## src/rtl/mux2_1_32.sv

```systemverilog
// Write-back select mux with a registered, valid-qualified copy and a saturating
// memory-select counter. Define MUX2_1_32_PARITY_EN to add the registered parityReg output.
module mux2_1_32 #(
    parameter int WIDTH = 32,
    parameter int CNT_W = 16
) (
    input  logic             clk,
    input  logic             reset,
    input  logic [WIDTH-1:0] inMem,
    input  logic [WIDTH-1:0] inRes,
    input  logic             mMemSel,
    input  logic             inValid,
    output logic [WIDTH-1:0] mWrite,
    output logic [WIDTH-1:0] mWriteReg,
    output logic             validReg,
`ifdef MUX2_1_32_PARITY_EN
    output logic             parityReg,
`endif
    output logic [CNT_W-1:0] memSelCount
);

    // An if/else, not a ternary, so an unknown select falls through to inRes.
    always_comb begin
        mWrite = inRes;
        if (mMemSel) begin
            mWrite = inMem;
        end
    end

    // Valid semantics: a sample is accepted on any rising edge where inValid is 1
    // (no back-pressure); validReg marks that mWriteReg was loaded on the last edge.
    always_ff @(posedge clk or posedge reset) begin
        if (reset) begin
            mWriteReg <= '0;
            validReg  <= 1'b0;
        end else begin
            validReg <= inValid;
            if (inValid) begin
                mWriteReg <= mWrite;
            end
        end
    end

    always_ff @(posedge clk or posedge reset) begin
        if (reset) begin
            memSelCount <= '0;
        end else if (inValid && mMemSel && (memSelCount != {CNT_W{1'b1}})) begin
            memSelCount <= memSelCount + 1'b1;
        end
    end

`ifdef MUX2_1_32_PARITY_EN
    always_ff @(posedge clk or posedge reset) begin
        if (reset) begin
            parityReg <= 1'b0;
        end else if (inValid) begin
            parityReg <= ^mWrite;
        end
    end
`endif

endmodule

```

## config.mk

```make
export PLATFORM = ihp-sg13g2
export DESIGN_NAME = mux2_1_32
export DESIGN_NICKNAME = d
export VERILOG_FILES = /design/src/rtl/mux2_1_32.sv
export SDC_FILE = /design/constraint.sdc
export NUM_CORES = 1
export LEC_CHECK = 0
export BUFFER_PORTS_ARGS = -buffer_cell sg13g2_buf_2
export CORE_ASPECT_RATIO = 0.8
export CORE_MARGIN = 20
export CORE_UTILIZATION = 49
export DETAILED_ROUTE_END_ITERATION = 12
export GPL_TIMING_DRIVEN = 0
export PLACE_DENSITY = 0.87
export SETUP_SLACK_MARGIN = 0.1
export SLEW_MARGIN = 20
export SYNTH_ARGS = -nofsm -noshare
export SYNTH_HDL_FRONTEND = slang
export SYNTH_SLANG_ARGS = --single-unit
```

## constraint.sdc

```tcl
create_clock -name clk -period 3.9 [get_ports clk]
set_input_delay 0.78 -clock clk [delete_from_list [all_inputs] [get_ports clk]]
set_output_delay 0.78 -clock clk [all_outputs]
set_load 0.02 [all_outputs]
```

## ihp-sg13g2_excerpts/config.mk

```make
# Some lines of ihp-sg13g2/config.mk
# A value set with ?= is a default, which the design's own settings replace.
export DONT_USE_CELLS += \
sg13g2_lgcp_1 \
sg13g2_sighold \
sg13g2_slgcp_1 \
sg13g2_dfrbp_2
export IO_PLACER_V ?= Metal2
export IO_PLACER_H ?= Metal3
export MIN_ROUTING_LAYER    ?= Metal2
export MAX_ROUTING_LAYER    ?= Metal5
```

## ihp-sg13g2_excerpts/tech.lef

```lef
# Some lines of ihp-sg13g2/lef/sg13g2_tech.lef
LAYER Metal1
  TYPE ROUTING ;
  DIRECTION HORIZONTAL ;
  PITCH 0.42 ;
  WIDTH 0.16 ;
END Metal1
LAYER Metal2
  TYPE ROUTING ;
  DIRECTION VERTICAL ;
  PITCH 0.48 ;
  WIDTH 0.20 ;
END Metal2
LAYER Metal3
  TYPE ROUTING ;
  DIRECTION HORIZONTAL ;
  PITCH 0.42 ;
  WIDTH 0.20 ;
END Metal3
LAYER Metal4
  TYPE ROUTING ;
  DIRECTION VERTICAL ;
  PITCH 0.48 ;
  WIDTH 0.20 ;
END Metal4
LAYER Metal5
  TYPE ROUTING ;
  DIRECTION HORIZONTAL ;
  PITCH 0.42 ;
  WIDTH 0.20 ;
END Metal5
# Some lines of ihp-sg13g2/lef/sg13g2_stdcell.lef
SITE CoreSite
  CLASS CORE ;
  SIZE 0.48 BY 3.78 ;
END CoreSite
```

## ihp-sg13g2_excerpts/setRC.tcl

```tcl
# Some lines of ihp-sg13g2/setRC.tcl
# kohm/um and pF/um, for estimates until the routed wires are extracted.
set_layer_rc -layer Metal2 -resistance 2.53519E-03 -capacitance 1.69121E-04
set_layer_rc -layer Metal3 -resistance 1.54329E-03 -capacitance 1.82832E-04
set_layer_rc -layer Metal4 -resistance 6.31424E-04 -capacitance 1.66454E-04
set_layer_rc -layer Metal5 -resistance 6.84051E-04 -capacitance 8.57431E-05
set_wire_rc -signal -resistance 2.07259E-03 -capacitance 1.73072E-04
set_wire_rc -clock -resistance 2.48603E-03 -capacitance 1.44812E-04
```

## ihp-sg13g2_excerpts/cells.lib

```liberty
/* Parts of the Liberty data used for synthesis and timing (excerpt, values as in the source). It
   holds, for a selection of cell families, the type with the most total area after synthesis of run
   1. It also covers part of the worst setup path after synthesis of run 1. Delay tables are given
   for some arcs of that path, cut to the rows and columns near its slews and loads. Of an arc's
   conditions, only those that set its delay on the path are kept. Other cells, attributes and
   tables are omitted. */
/* ihp-sg13g2/lib/sg13g2_stdcell_typ_1p20V_25C.lib */
library (sg13g2_stdcell_typ_1p20V_25C) {
  delay_model : table_lookup;
  capacitive_load_unit (1,pf);
  leakage_power_unit : "1pW";
  time_unit : "1ns";
  voltage_unit : "1V";
  nom_temperature : 25;
  nom_voltage : 1.2;
  operating_conditions (sg13g2_stdcell_typ_1p20V_25C) {
    process : 1;
    temperature : 25;
    voltage : 1.2;
  }
  lu_table_template (TIMING_DELAY_7x7ds1) {
    variable_1 : input_net_transition;
    variable_2 : total_output_net_capacitance;
  }
  cell (sg13g2_a21oi_1) {
    area : 9.072;
    cell_leakage_power : 114.477;
    pin (Y) {
      direction : "output";
      function : "!((A1*A2)+B1)";
      max_capacitance : 0.3;
    }
    pin (A1) {
      direction : "input";
      capacitance : 0.00301392;
    }
    pin (A2) {
      direction : "input";
      capacitance : 0.00304949;
    }
    pin (B1) {
      direction : "input";
      capacitance : 0.00287829;
    }
  }
  cell (sg13g2_buf_1) {
    area : 7.2576;
    pin (X) {
      direction : "output";
      function : "A";
      max_capacitance : 0.3;
      timing () {
        related_pin : "A";
        timing_sense : positive_unate;
        timing_type : combinational;
        cell_rise (TIMING_DELAY_7x7ds1) {
          index_1 ("0.0186, 0.0966");
          index_2 ("0.039, 0.0648, 0.108");
          values ( \
            "0.158891, 0.230819, 0.350969", \
            "0.192875, 0.26469, 0.385024" \
          );
        }
      }
    }
    pin (A) {
      direction : "input";
      capacitance : 0.00226339;
    }
  }
  cell (sg13g2_buf_8) {
    area : 23.5872;
    pin (X) {
      direction : "output";
      function : "A";
      max_capacitance : 2.4;
      timing () {
        related_pin : "A";
        timing_sense : positive_unate;
        timing_type : combinational;
        cell_rise (TIMING_DELAY_7x7ds1) {
          index_1 ("0.0186, 0.0966, 0.174");
          index_2 ("0.001, 0.1872, 0.312");
          values ( \
            "0.0558704, 0.128711, 0.172578", \
            "0.0936785, 0.167695, 0.211413", \
            "0.118276, 0.194256, 0.23788" \
          );
        }
      }
    }
    pin (A) {
      direction : "input";
      capacitance : 0.00856578;
    }
  }
  cell (sg13g2_dfrbpq_1) {
    area : 48.9888;
    cell_leakage_power : 510.516;
    pin (Q) {
      direction : "output";
      function : "IQ";
      max_capacitance : 0.3;
    }
    pin (CLK) {
      direction : "input";
      capacitance : 0.00276968;
    }
    pin (D) {
      direction : "input";
      capacitance : 0.00141962;
    }
    pin (RESET_B) {
      direction : "input";
      capacitance : 0.00508666;
    }
    ff (IQ,IQN) {
      clear : "RESET_B'";
      clocked_on : "CLK";
      next_state : "D";
    }
  }
  cell (sg13g2_mux2_1) {
    area : 18.144;
    cell_leakage_power : 246.339;
    pin (X) {
      direction : "output";
      function : "(!S*A0)+(S*A1)";
      max_capacitance : 0.3;
      timing () {
        related_pin : "S";
        timing_sense : negative_unate;
        timing_type : combinational;
        when : "(A0 * !A1)";
        cell_fall (TIMING_DELAY_7x7ds1) {
          index_1 ("0.174, 0.3294");
          index_2 ("0.001, 0.0234");
          values ( \
            "0.193266, 0.259153", \
            "0.223782, 0.289763" \
          );
        }
      }
    }
    pin (A0) {
      direction : "input";
      capacitance : 0.00278055;
    }
    pin (A1) {
      direction : "input";
      capacitance : 0.00288461;
    }
    pin (S) {
      direction : "input";
      capacitance : 0.00505031;
    }
  }
  cell (sg13g2_nor2_1) {
    area : 7.2576;
    cell_leakage_power : 82.9235;
    pin (Y) {
      direction : "output";
      function : "!(A+B)";
      max_capacitance : 0.3;
    }
    pin (A) {
      direction : "input";
      capacitance : 0.00304068;
    }
    pin (B) {
      direction : "input";
      capacitance : 0.00291906;
    }
  }
}
```

Word-level counts from Yosys, hierarchy flattened
Index checks and enable logic that the tools add are counted.
Storage, ports and cells
  word-level logic and storage cells: 8
  flip-flop bits (word level): 49
  bits of input ports: 68
Operators by class
  reductions and logical operators: 2
  multiplexer cells: 1
  add/sub/neg operators: 1
  equal/unequal tests: 1
Operators by type and width (count)
  32-bit two-way mux: 1
  16-bit by 1-bit adder with 16-bit output (second input constant): 1
  16-bit inequality test (second input constant): 1
  1-bit logical AND: 2

Logic depth before layout (Yosys ltp)
Gate-level depths: netlist of run 1.
  depth after elaboration: 2
  gate-level depth with buffers: 5

Worst setup path after synthesis of run 1
No wires, ideal clock.
  kind: input port to output port
  from: in mMemSel
  to: out mWrite[10]
  stages on the path: 3
  data arrival time: 1299 ps
  path slack: 1821 ps
  cell sequence: buf_8 > buf_1 > mux2_1
Between the ends
  word-level cells in the longest chain between the ends: 1
RTL lines
  from (decl): line 11  | input logic mMemSel,
  32-bit two-way mux: line 25  | if (mMemSel) begin
  to (decl): line 13  | output logic [WIDTH-1:0] mWrite,
Every way passes these cells.

Final worst setup path of run 1
  from: in mMemSel
  to: out mWrite[29]
Same word-level chain as after synthesis.

Cells and area after synthesis of run 1, for the excerpt's cell types
Instances and area
  dfrbpq_1: count 49, area of all instances 2400.5 um2
  mux2_1: count 67, area of all instances 1215.6 um2
  a21oi_1: count 11, area of all instances 99.8 um2
  nor2_1: count 8, area of all instances 58.1 um2
  buf_8: count 2, area of all instances 47.2 um2
  buf_1: count 6, area of all instances 43.5 um2
  types not in the excerpt (14): count 41, area of all instances 410.1 um2
  total: count 184, area of all instances 4274.7 um2

Slew, load and delay along the worst setup path after synthesis of run 1
No wires, ideal clock.
Start of the path
  kind: input port to output port
  arrival at the input port: 0.7800 ns
Arc by arc
  buf_8: arc A to X, edges rise to rise, input transition 0.0000 ns, load capacitance 0.0278 pF, cell delay 0.0573 ns, arrival at the output 0.8373 ns
  buf_1: arc A to X, edges rise to rise, input transition 0.0265 ns, load capacitance 0.0510 pF, cell delay 0.1957 ns, arrival at the output 1.0330 ns
  mux2_1: arc S to X, edges rise to fall, input transition 0.2149 ns, load capacitance 0.0228 pF, cell delay 0.2656 ns, arrival at the output 1.2986 ns
End of the path
  data arrival time: 1.2986 ns
  required time: 3.1200 ns
  path slack: 1.8214 ns

==> run summary, run 1 <==
class of the worst hold path: flip-flop to flip-flop
max-fanout violation count: 0
total leakage power: 189.7 nW
Taps Inserted: 0
first-pass GRT wire length: 16010 um
drt total wl: 10930 um
row cnt: 21
Die X: 144.4 um
CP arrival: 1.56 ns
Worst Tran Pin Value: 0.2625 ns
syn nets: 252
Yosys warning count: 1
VDD IR-drop max: 0.003891 V
fmax: 426.9 MHz
vias per cell: 5.342
Post-Synthesis Cells: 184
Sequential Power Share: 63.8%
routability-driven placement congestion ratio: 0.6339
Clk pwr share: 15.9%
switching power total: 0.2793 mW
crit start category: primary input
post-cts resize count: 0
drt drc: 0
reg2reg path depth: 4
final standard cell area without fillers: 5893 um2
initial antenna violation count: 0
Final Hold Vio Count: 0
Power Total: 1.242 mW
Total GRT Usage: 8.242%
RSZ-0062 raised after global routing: no
Worst Setup End Kind: output port
pwr/cell area: 210.8 nW/um2
Clock Path Buffers: 2
critical path fanouts, max: 8
Reg2Reg Setup Slack: 2.68 ns
share of layout cells above drive strength 1: 44.08%
starting DRC count in detailed routing: 72
Post-CTS Setup Inserts: 0
Num CTS Buffers: 9
Antenna Cells: 0
post-layout min period: 2.343 ns
Post-DP Area: 5724 um2
Net Sw Frac: 22.48%
synth unique cells: 20
Cells on Worst Hold Path: 1
Remaining Overflow, GRT: 0
largest net degree at the start of global routing: 9
Seq/Total Area, Yosys: 56.15%
Finished Core Util: 71.28%
port bufs: 147
most frequent cells in the layout: 147 x buf_2, 67 x mux2_1, 49 x dfrbpq_1
#FFs+latches synth: 49
io pins: 149
slew margin rel.: 89.53%
Slew Limit Fails: 0
clock sink count: 49
Final TNS setup: 0 ns
via count: 1939
Final Setup Violations: 0
Routed Antenna Nets: 0
CTS tree: done
most common cell after layout, fill and taps aside: buf_2
Post-CTS Hold Buffers: 0
worst path required time: 3.12 ns
share of power burned in combinational logic: 20.2%
clk_skew: 0.003508 ns
Internal Power: 0.9630 mW
Clock Pin Slew Worst Setup and Hold Paths: 0.04 ns
WHS: 0.2999 ns
core area: 8268 um2
status: complete, no violations
clock latency on the worst-skew pair: 0.23 ns
nets: 426
Post-DP HPWL: 9190 um
die area: 17840 um2
Pre-antenna DRT Iters: 4
DR WL/cell: 30.11 um
number of max-cap violations: 0
synthesized cell area: 4275 um2
Mean Syn Cell Area: 23.23 um2
Root Driver: buf_4
H-tree levels: 3
Die Y: 123.5 um
Area Overhead vs Synth: 37.86%
critical path type: primary input to output port
Initial Util: 51.70%
vias in the first global route: 2090
Final Cycle Share: 60.07%
==> layout make-up <==
cell class | instances | area [um2]
fill | 383 | 2375
inverter | 5 | 27.22
clock buffer | 9 | 130.6
multi-input combinational | 122 | 1756
buffer | 8 | 90.72
clock inverter | 7 | 38.10
timing repair buffer | 163 | 1450
sequential | 49 | 2400
==> synthesized netlist by cell type <==
cell / n / share of area (%)
nor3_2: 1 / 0.38
nor3_1: 4 / 0.85
nand3_1: 6 / 1.3
and4_1: 3 / 1.0
a21oi_1: 11 / 2.3
dfrbpq_1: 49 / 56
mux2_1: 67 / 28
buf_8: 2 / 1.1
o21ai_1: 2 / 0.42
xor2_1: 3 / 1.0
nor2_1: 8 / 1.4
and2_1: 1 / 0.21
nor4_2: 1 / 0.51
xnor2_1: 1 / 0.34
nand2_1: 7 / 1.2
inv_1: 5 / 0.64
nor2b_1: 2 / 0.42
or3_1: 1 / 0.30
nand4_1: 4 / 1.0
buf_1: 6 / 1.0
==> power by group through the flow <==
stage	clock network [mW]	registers, mW	logic (mW)
CTS	0.205	0.792	0.254
global placement	0	0.799	0.245
global route	0.227	0.798	0.269
detailed placement	0	0.800	0.253
finish	0.198	0.793	0.251
floorplan	0	0.834	0.0953
==> kinds of logic after synthesis <==
| family | share of synthesized area [%] |
|---|---|
| and+or+nand+nor | 8.531 |
| AOI/OAI and AO/OA | 2.759 |
| buffers and inverters | 2.759 |
| DFF | 56.15 |
| xor gates and xnor gates | 1.358 |
| muxes | 28.44 |
==> flip-flops by register name, indices dropped and copies added (netlist names) <==
register	cells
mWriteReg	32
memSelCount	16
validReg	1
==> path summary, 6_finish.rpt <==
path,from,end
max in group asynchronous,reset,mWriteReg[10]
setup / recovery,mMemSel,mWrite[29]
setup reg to reg,memSelCount[5],memSelCount[14]
hold reg to reg,memSelCount[10],memSelCount[10]
min in group asynchronous,reset,memSelCount[0]
hold / removal,memSelCount[10],memSelCount[10]
==> worst max-delay path, cell delays in order <==
cell and delay [ns]:
buf_8 0.06, buf_1 0.12, buf_1 0.24, mux2_1 0.24
buf_2 0.12
==> per-layer routing <==
metal / GRT usage [%] / vias to the layer above / routed length, um
Metal5: 0 / - / 0
Metal3: 13.70 / 10 / 5179
Metal1: - / 1061 / -
Metal4: 0 / 0 / 79
Metal2: 20.03 / 868 / 5670
==> through the flow <==
| step | instances | setup WS (ns) |
|---|---|---|
| global route | 363 | 1.508 |
| floorplan | 184 | 1.821 |
| CTS | 363 | 1.565 |
| global placement | 331 | 1.661 |
| finish | 363 | 1.557 |
| detailed placement | 347 | 1.561 |
Power figures use the tool's default switching activity.
==> run 2: changes to the inputs <==
Settings changed: ABC_AREA from default to 1, CORE_UTILIZATION 49 to 42, PLACE_DENSITY 0.87 to 0.78.
Clock period 3.9 ns to 2.15 ns, I/O delays scaled along.
==> run 2 against run 1 <==
- setup slack worse by 1.3 ns
- sequential share of layout area down 1.6 points
- final area grew 4.1%
- clock power up 85%
- combinational power up 77%
- core utilization is 10 points lower
- via count grew 7.8%
==> run summary, run 2 <==
WHS: 0.2838 ns (-0.01609 ns)
Post-CTS Hold Buffers: 0 (unchanged)
critical path type: flip-flop to flip-flop
Clock Pin Slew Worst Setup and Hold Paths: 0.05 ns (about the same)
vias per cell: 5.201 (-2.6%)
io pins: 149 (unchanged)
max reg flops: 32 (unchanged)
Pre-antenna DRT Iters: 4 (unchanged)
crit start category: flip-flop
most frequent cells in the layout: 148 x buf_2, 64 x mux2_1, 49 x dfrbpq_1
reg2reg end: memSelCount[1]
Mean Syn Cell Area: 20.43 um2 (-12%)
Die Y: 132.5 um (+7.3%)
Post-DP HPWL: 9674 um (+5.3%)
drt drc: 0 (unchanged)
Routed Antenna Nets: 0 (unchanged)
Final Cycle Share: 86.21%
Yosys warning count: 1 (unchanged)
Synth Flop Type: dfrbpq_1
synth unique cells: 21 (+5.0%)
ranking of synthesized cells by area: dfrbpq_1 53%, mux2_1 26%, nand2_1 5.7%
starting DRC count in detailed routing: 91 (+26%)
via count: 2091 (+7.8%)
worst hold path endpoint: validReg
vias in the first global route: 2351 (+12%)
Metal4 WL: 107 um (+35%)
syn nets: 288 (+14%)
worst path required time: 2.26 ns (-0.86 ns)
first-pass GRT wire length: 16750 um (+4.7%)
row cnt: 23 (+9.5%)
RSZ-0062 raised after global routing: no
largest area contributor in the netlist: dfrbpq_1
Final TNS setup: 0 ns (unchanged)
clock latency on the worst-skew pair: 0.24 ns (about the same)
Taps Inserted: 0 (unchanged)
fmax: 539.5 MHz
Antenna Cells: 0 (unchanged)
Worst Setup End Kind: flip-flop
slew margin rel.: 89.17% (-0.36 points)
Total GRT Usage: 7.576% (-0.67 points)
Slew Limit Fails: 0 (unchanged)
pwr/cell area: 358.9 nW/um2 (+70%)
Die X: 155.7 um (+7.8%)
Root Driver: buf_4
Seq/Total Area, Yosys: 53.41% (-2.7 points)
post-layout min period: 1.854 ns
most frequent cells after synthesis: 64 x mux2_1, 49 x dfrbpq_1, 35 x nand2_1
class of the worst hold path: primary input to flip-flop
max-fanout violation count: 0 (unchanged)
share of layout cells above drive strength 1: 41.54% (-2.5 points)
total leakage power: 281.4 nW (+48%)
dpl ws: 0.1554 ns (-1.406 ns)
Biggest register: mWriteReg
most common cell in the netlist: mux2_1
most common cell after layout, fill and taps aside: buf_2
worst r2r src: memSelCount[0]
VDD IR-drop max: 0.003538 V (-9.1%)
Remaining Overflow, GRT: 0 (unchanged)
Reg2Reg Setup Slack: 0.30 ns (-2.38 ns)
largest net degree at the start of global routing: 9 (unchanged)
drt total wl: 11460 um (+4.9%)
#FFs+latches synth: 49 (unchanged)
synthesized cell area: 4494 um2 (+5.1%)
Metal3 Wirelength: 5678 um (+9.6%)
Yosys top cell area share: 53.41% (-2.7 points)
number of max-cap violations: 0 (unchanged)
clock sink count: 49 (unchanged)
core area: 10020 um2 (+21%)
H-tree levels: 3 (unchanged)
routability-driven placement congestion ratio: 0.6183 (-2.5%)
nets: 465 (+9.2%)
port bufs: 147 (unchanged)
Final Setup Violations: 0 (unchanged)
Area Overhead vs Synth: 36.54%
Post-Synthesis Cells: 220 (+20%)
Filler cells: 530 (+38%)
Num CTS Buffers: 9 (unchanged)
DR WL/cell: 28.52 um (-5.3%)
largest registers: mWriteReg x32, memSelCount x16, validReg x1
CP arrival: 1.97 ns (+0.41 ns)
Cells on Worst Hold Path: 1 (unchanged)
reg2reg path depth: 13 (+9)
Worst Tran Pin Value: 0.2716 ns (+0.009136 ns)
critical path fanouts, max: 8 (unchanged)
clk_skew: 0.007913 ns (+0.004406 ns)
wl on Metal2: 5678 um (+0.14%)
Initial Util: 44.87% (-6.8 points)
CTS tree: done
min-delay src: inValid
final worst-path setup slack: 0.2965 ns (-1.261 ns)
Clock Path Buffers: 2 (unchanged)
die area: 20630 um2 (+16%)
Final Hold Vio Count: 0 (unchanged)
initial antenna violation count: 0 (unchanged)
status: complete, no violations
[run 2: cell count changes after synthesis, moves of 4 or more]
cell,before,now
a21oi_1,11,1
inv_1,5,14
nand2_1,7,35
nand3_1,6,18
nand4_1,4,0
nor2_1,8,1
xnor2_1,1,5
[run 2: how the worst max path moves through the flow]
stage          slack (ns)  cells past startpoint        endpoint           start
2_1_floorplan        0.58                     12  memSelCount[4]  memSelCount[0]
3_5_place_dp         0.16                     13  memSelCount[6]  memSelCount[0]
5_1_grt              0.16                     13  memSelCount[1]  memSelCount[0]
3_3_place_gp         0.27                      2    mWriteReg[4]           reset
6_report             0.30                     13  memSelCount[1]  memSelCount[0]
4_1_cts              0.13                     13  memSelCount[1]  memSelCount[0]
[run 2: logic make-up (layout without fill, tap and decap cells)]
group | after synthesis | after routing | share of synthesized area (%)
and+or+nand+nor | 69 | 69 | 13.20
DFF | 49 | 49 | 53.41
muxes | 64 | 64 | 25.84
buffers and inverters | 27 | 209 | 4.481
AOI/OAI and AO/OA | 4 | 4 | 0.8074
xor gates and xnor gates | 7 | 7 | 2.261
[run 2: final cells by class]
class	count	area [um2]	area share (%)
timing repair buffer	166	1473	24.01
clock buffer	9	130.6	2.129
inverter	15	83.46	1.360
sequential	49	2400	39.12
buffer	12	117.9	1.922
multi-input combinational	144	1892	30.84
clock inverter	7	38.10	0.6209
[run 2: where the power goes]
| group | internal, mW | switching, mW |
|---|---|---|
| Clock | 0.164 | 0.202 |
| Sequential | 1.34 | 0.0472 |
| Combinational | 0.214 | 0.230 |
| Total | 1.72 | 0.479 |
[run 2: per-layer routing]
| metal | GRT usage (%) | vias up | share of wire [%] |
|---|---|---|---|
| Metal5 | 0 | - | 0 |
| Metal1 | - | 1142 | - |
| Metal3 | 13.49 | 16 | 50 |
| Metal2 | 17.19 | 933 | 50 |
| Metal4 | 0 | 0 | 0.93 |
[run 2: through the flow]
step / util [%] / power, mW / cell area (um2) / instances
floorplan: - / 1.651 / 4494 / 220
global placement: 58.19 / 1.839 / 5828 / 367
detailed placement: 59.42 / 1.857 / 5951 / 384
CTS: 61.11 / 2.223 / 6120 / 400
global route: 61.27 / 2.293 / 6136 / 402
finish: 61.27 / 2.202 / 6136 / 402
[run 2: what timing repair did]
action | 4_1_cts | 5_1_grt
setup buffers | 0 | 2
gates resized for setup | 0 | 1
setup endpoints to repair | 0 | 9
[run 2: worst max-delay path, stage by stage (launching register included)]
cell and delay [ns]:
dfrbpq_1 0.24, nand2_2 0.10, nor3_2 0.15, nand3_1 0.18
nor3_2 0.16, nand3_1 0.17, nor3_2 0.15, nand3_1 0.10
buf_4 0.12, nand2_2 0.05, buf_8 0.08, buf_2 0.12
nand2_1 0.06, nand2_1 0.04
==> run 3: changes to the inputs <==
Settings changed: ABC_AREA 1 to default, CORE_UTILIZATION 42 to 41, PLACE_DENSITY 0.78 to 0.77.
==> run 3 against run 2 <==
- via count fell by 7.1%
- flip-flop and latch count did not move
- global-route usage fell by 0.31 points
- sequential share of layout area rose by 1.6 points
- clock skew fell by 0.0024 ns
- critical path depth fell by 8
- count of clock-buffer cells in the layout did not move
- setup slack improved by 0.21 ns
- core utilization fell by 1.7 points
- die area fell by 1.8%
- non-clock buffer count fell by 7
- first-iteration DRC count fell by 38%
- critical endpoint is now mWrite[30]
- largest cell class unchanged
- largest power group unchanged
==> run summary, run 3 (synthesized netlist as in run 1, its figures left out) <==
Worst Tran Pin Value: 0.2807 ns (+0.009093 ns)
io pins: 149 (unchanged)
Routed Antenna Nets: 0 (unchanged)
clock sink count: 49 (unchanged)
vias in the first global route: 2126 (-9.6%)
Total GRT Usage: 7.268% (-0.31 points)
max reg flops: 32 (unchanged)
clock latency on the worst-skew pair: 0.23 ns (about the same)
final standard cell area without fillers: 5893 um2 (-4.0%)
crit start category: primary input
drt drc: 0 (unchanged)
Die X: 154.2 um (-0.96%)
CTS tree: done
Clock Pin Slew Worst Setup and Hold Paths: 0.05 ns (about the same)
most frequent cells in the layout: 147 x buf_2, 67 x mux2_1, 49 x dfrbpq_1
Final Cycle Share: 76.37% (-9.8 points)
Root Driver: buf_4
Final TNS setup: 0 ns (unchanged)
Biggest register: mWriteReg
RSZ-0062 raised after global routing: no
nets: 426 (-8.4%)
status: complete, no violations
via count: 1942 (-7.1%)
Cells on Worst Hold Path: 1 (unchanged)
Final Hold Vio Count: 0 (unchanged)
Final Setup Violations: 0 (unchanged)
DR WL/cell: 30.17 um (+5.8%)
row cnt: 23 (unchanged)
multi-input logic area: 1756 um2 (-7.2%)
clk_skew: 0.005520 ns (-0.002394 ns)
routability-driven placement congestion ratio: 0.5884 (-4.8%)
Die Y: 131.3 um (-0.90%)
critical path fanouts, max: 8 (unchanged)
post-cts resize count: 0 (unchanged)
pwr/cell area: 382.4 nW/um2 (+6.5%)
first-pass GRT wire length: 16050 um (-4.2%)
Post-CTS Setup Inserts: 0 (unchanged)
CP arrival: 1.21 ns (-0.76 ns)
VDD IR-drop max: 0.003087 V (-13%)
total leakage power: 290.6 nW (+3.3%)
port bufs: 147 (unchanged)
drt total wl: 10950 um (-4.5%)
Taps Inserted: 0 (unchanged)
Area Overhead vs Synth: 37.86%
starting DRC count in detailed routing: 56 (-38%)
Remaining Overflow, GRT: 0 (unchanged)
die area: 20250 um2 (-1.8%)
Num CTS Buffers: 9 (unchanged)
Initial Util: 43.22% (-1.7 points)
most common cell after layout, fill and taps aside: buf_2
WHS: 0.2983 ns (+0.01455 ns)
Power Total: 2.253 mW (+2.3%)
Slew Limit Fails: 0 (unchanged)
initial antenna violation count: 0 (unchanged)
class of the worst hold path: primary input to flip-flop
Post-DP HPWL: 9295 um (-3.9%)
share of layout cells above drive strength 1: 44.08% (+2.5 points)
critical path type: primary input to output port
Antenna Cells: 0 (unchanged)
reg2reg path depth: 5 (-8)
max-fanout violation count: 0 (unchanged)
H-tree levels: 3 (unchanged)
Post-CTS Hold Buffers: 0 (unchanged)
Register Area: 2400 um2 (unchanged)
slew margin rel.: 88.81% (-0.36 points)
vias per cell: 5.350 (+2.9%)
worst path required time: 1.72 ns (-0.54 ns)
largest net degree at the start of global routing: 9 (unchanged)
Worst Setup End Kind: output port
fmax: 609.1 MHz (+13%)
core area: 9890 um2 (-1.3%)
Post-DP Area: 5724 um2 (-3.8%)
Filler cells: 513 (-3.2%)
largest registers: mWriteReg x32, memSelCount x16, validReg x1
Clock Path Buffers: 2 (unchanged)
post-layout min period: 1.642 ns (-0.2117 ns)
number of max-cap violations: 0 (unchanged)
Pre-antenna DRT Iters: 4 (unchanged)
[run 3: worst paths after layout]
check                          startpoint         endpoint  slack [ns]
min in group asynchronous           reset    mWriteReg[25]        0.67
max                               mMemSel       mWrite[30]        0.51
max reg2reg                memSelCount[7]  memSelCount[10]        0.93
min                               inValid         validReg        0.30
min reg2reg                memSelCount[9]   memSelCount[9]        0.31
max in group asynchronous           reset   memSelCount[2]        0.90
[run 3: critical path, cell delays in order]
cell and delay [ns]:
buf_8 0.06, buf_1 0.11, buf_1 0.24, mux2_1 0.25, buf_2 0.12
[run 3: final cells by class]
class | instances | share of cell area (%)
flip-flops and latches | 49 | 40.73
multi-input cells | 122 | 29.80
repair buffers | 163 | 24.60
clock buffers | 9 | 2.217
plain buffers | 8 | 1.539
clock inverters | 7 | 0.6466
inverters | 5 | 0.4618
[run 3: power by group]
group | switching [mW] | internal, mW
clock | 0.199 | 0.164
sequential | 0.0693 | 1.37
combinational | 0.238 | 0.213
[run 3: layer usage]
metal   global-route usage (%)  wire length [um]  up-vias
Metal1                       -                 -     1057
Metal5                       0                 0        -
Metal3                   11.80              4957        9
Metal4                       0                45        0
Metal2                   17.99              5948      876
[run 3: through the flow]
stage | utilization (%) | setup WS (ns) | instances
floorplan | - | 0.6554 | 184
global placement | 56.71 | 0.2730 | 331
detailed placement | 57.88 | 0.5000 | 347
CTS | 59.59 | 0.4844 | 363
global route | 59.59 | 0.4369 | 363
finish | 59.59 | 0.5082 | 363
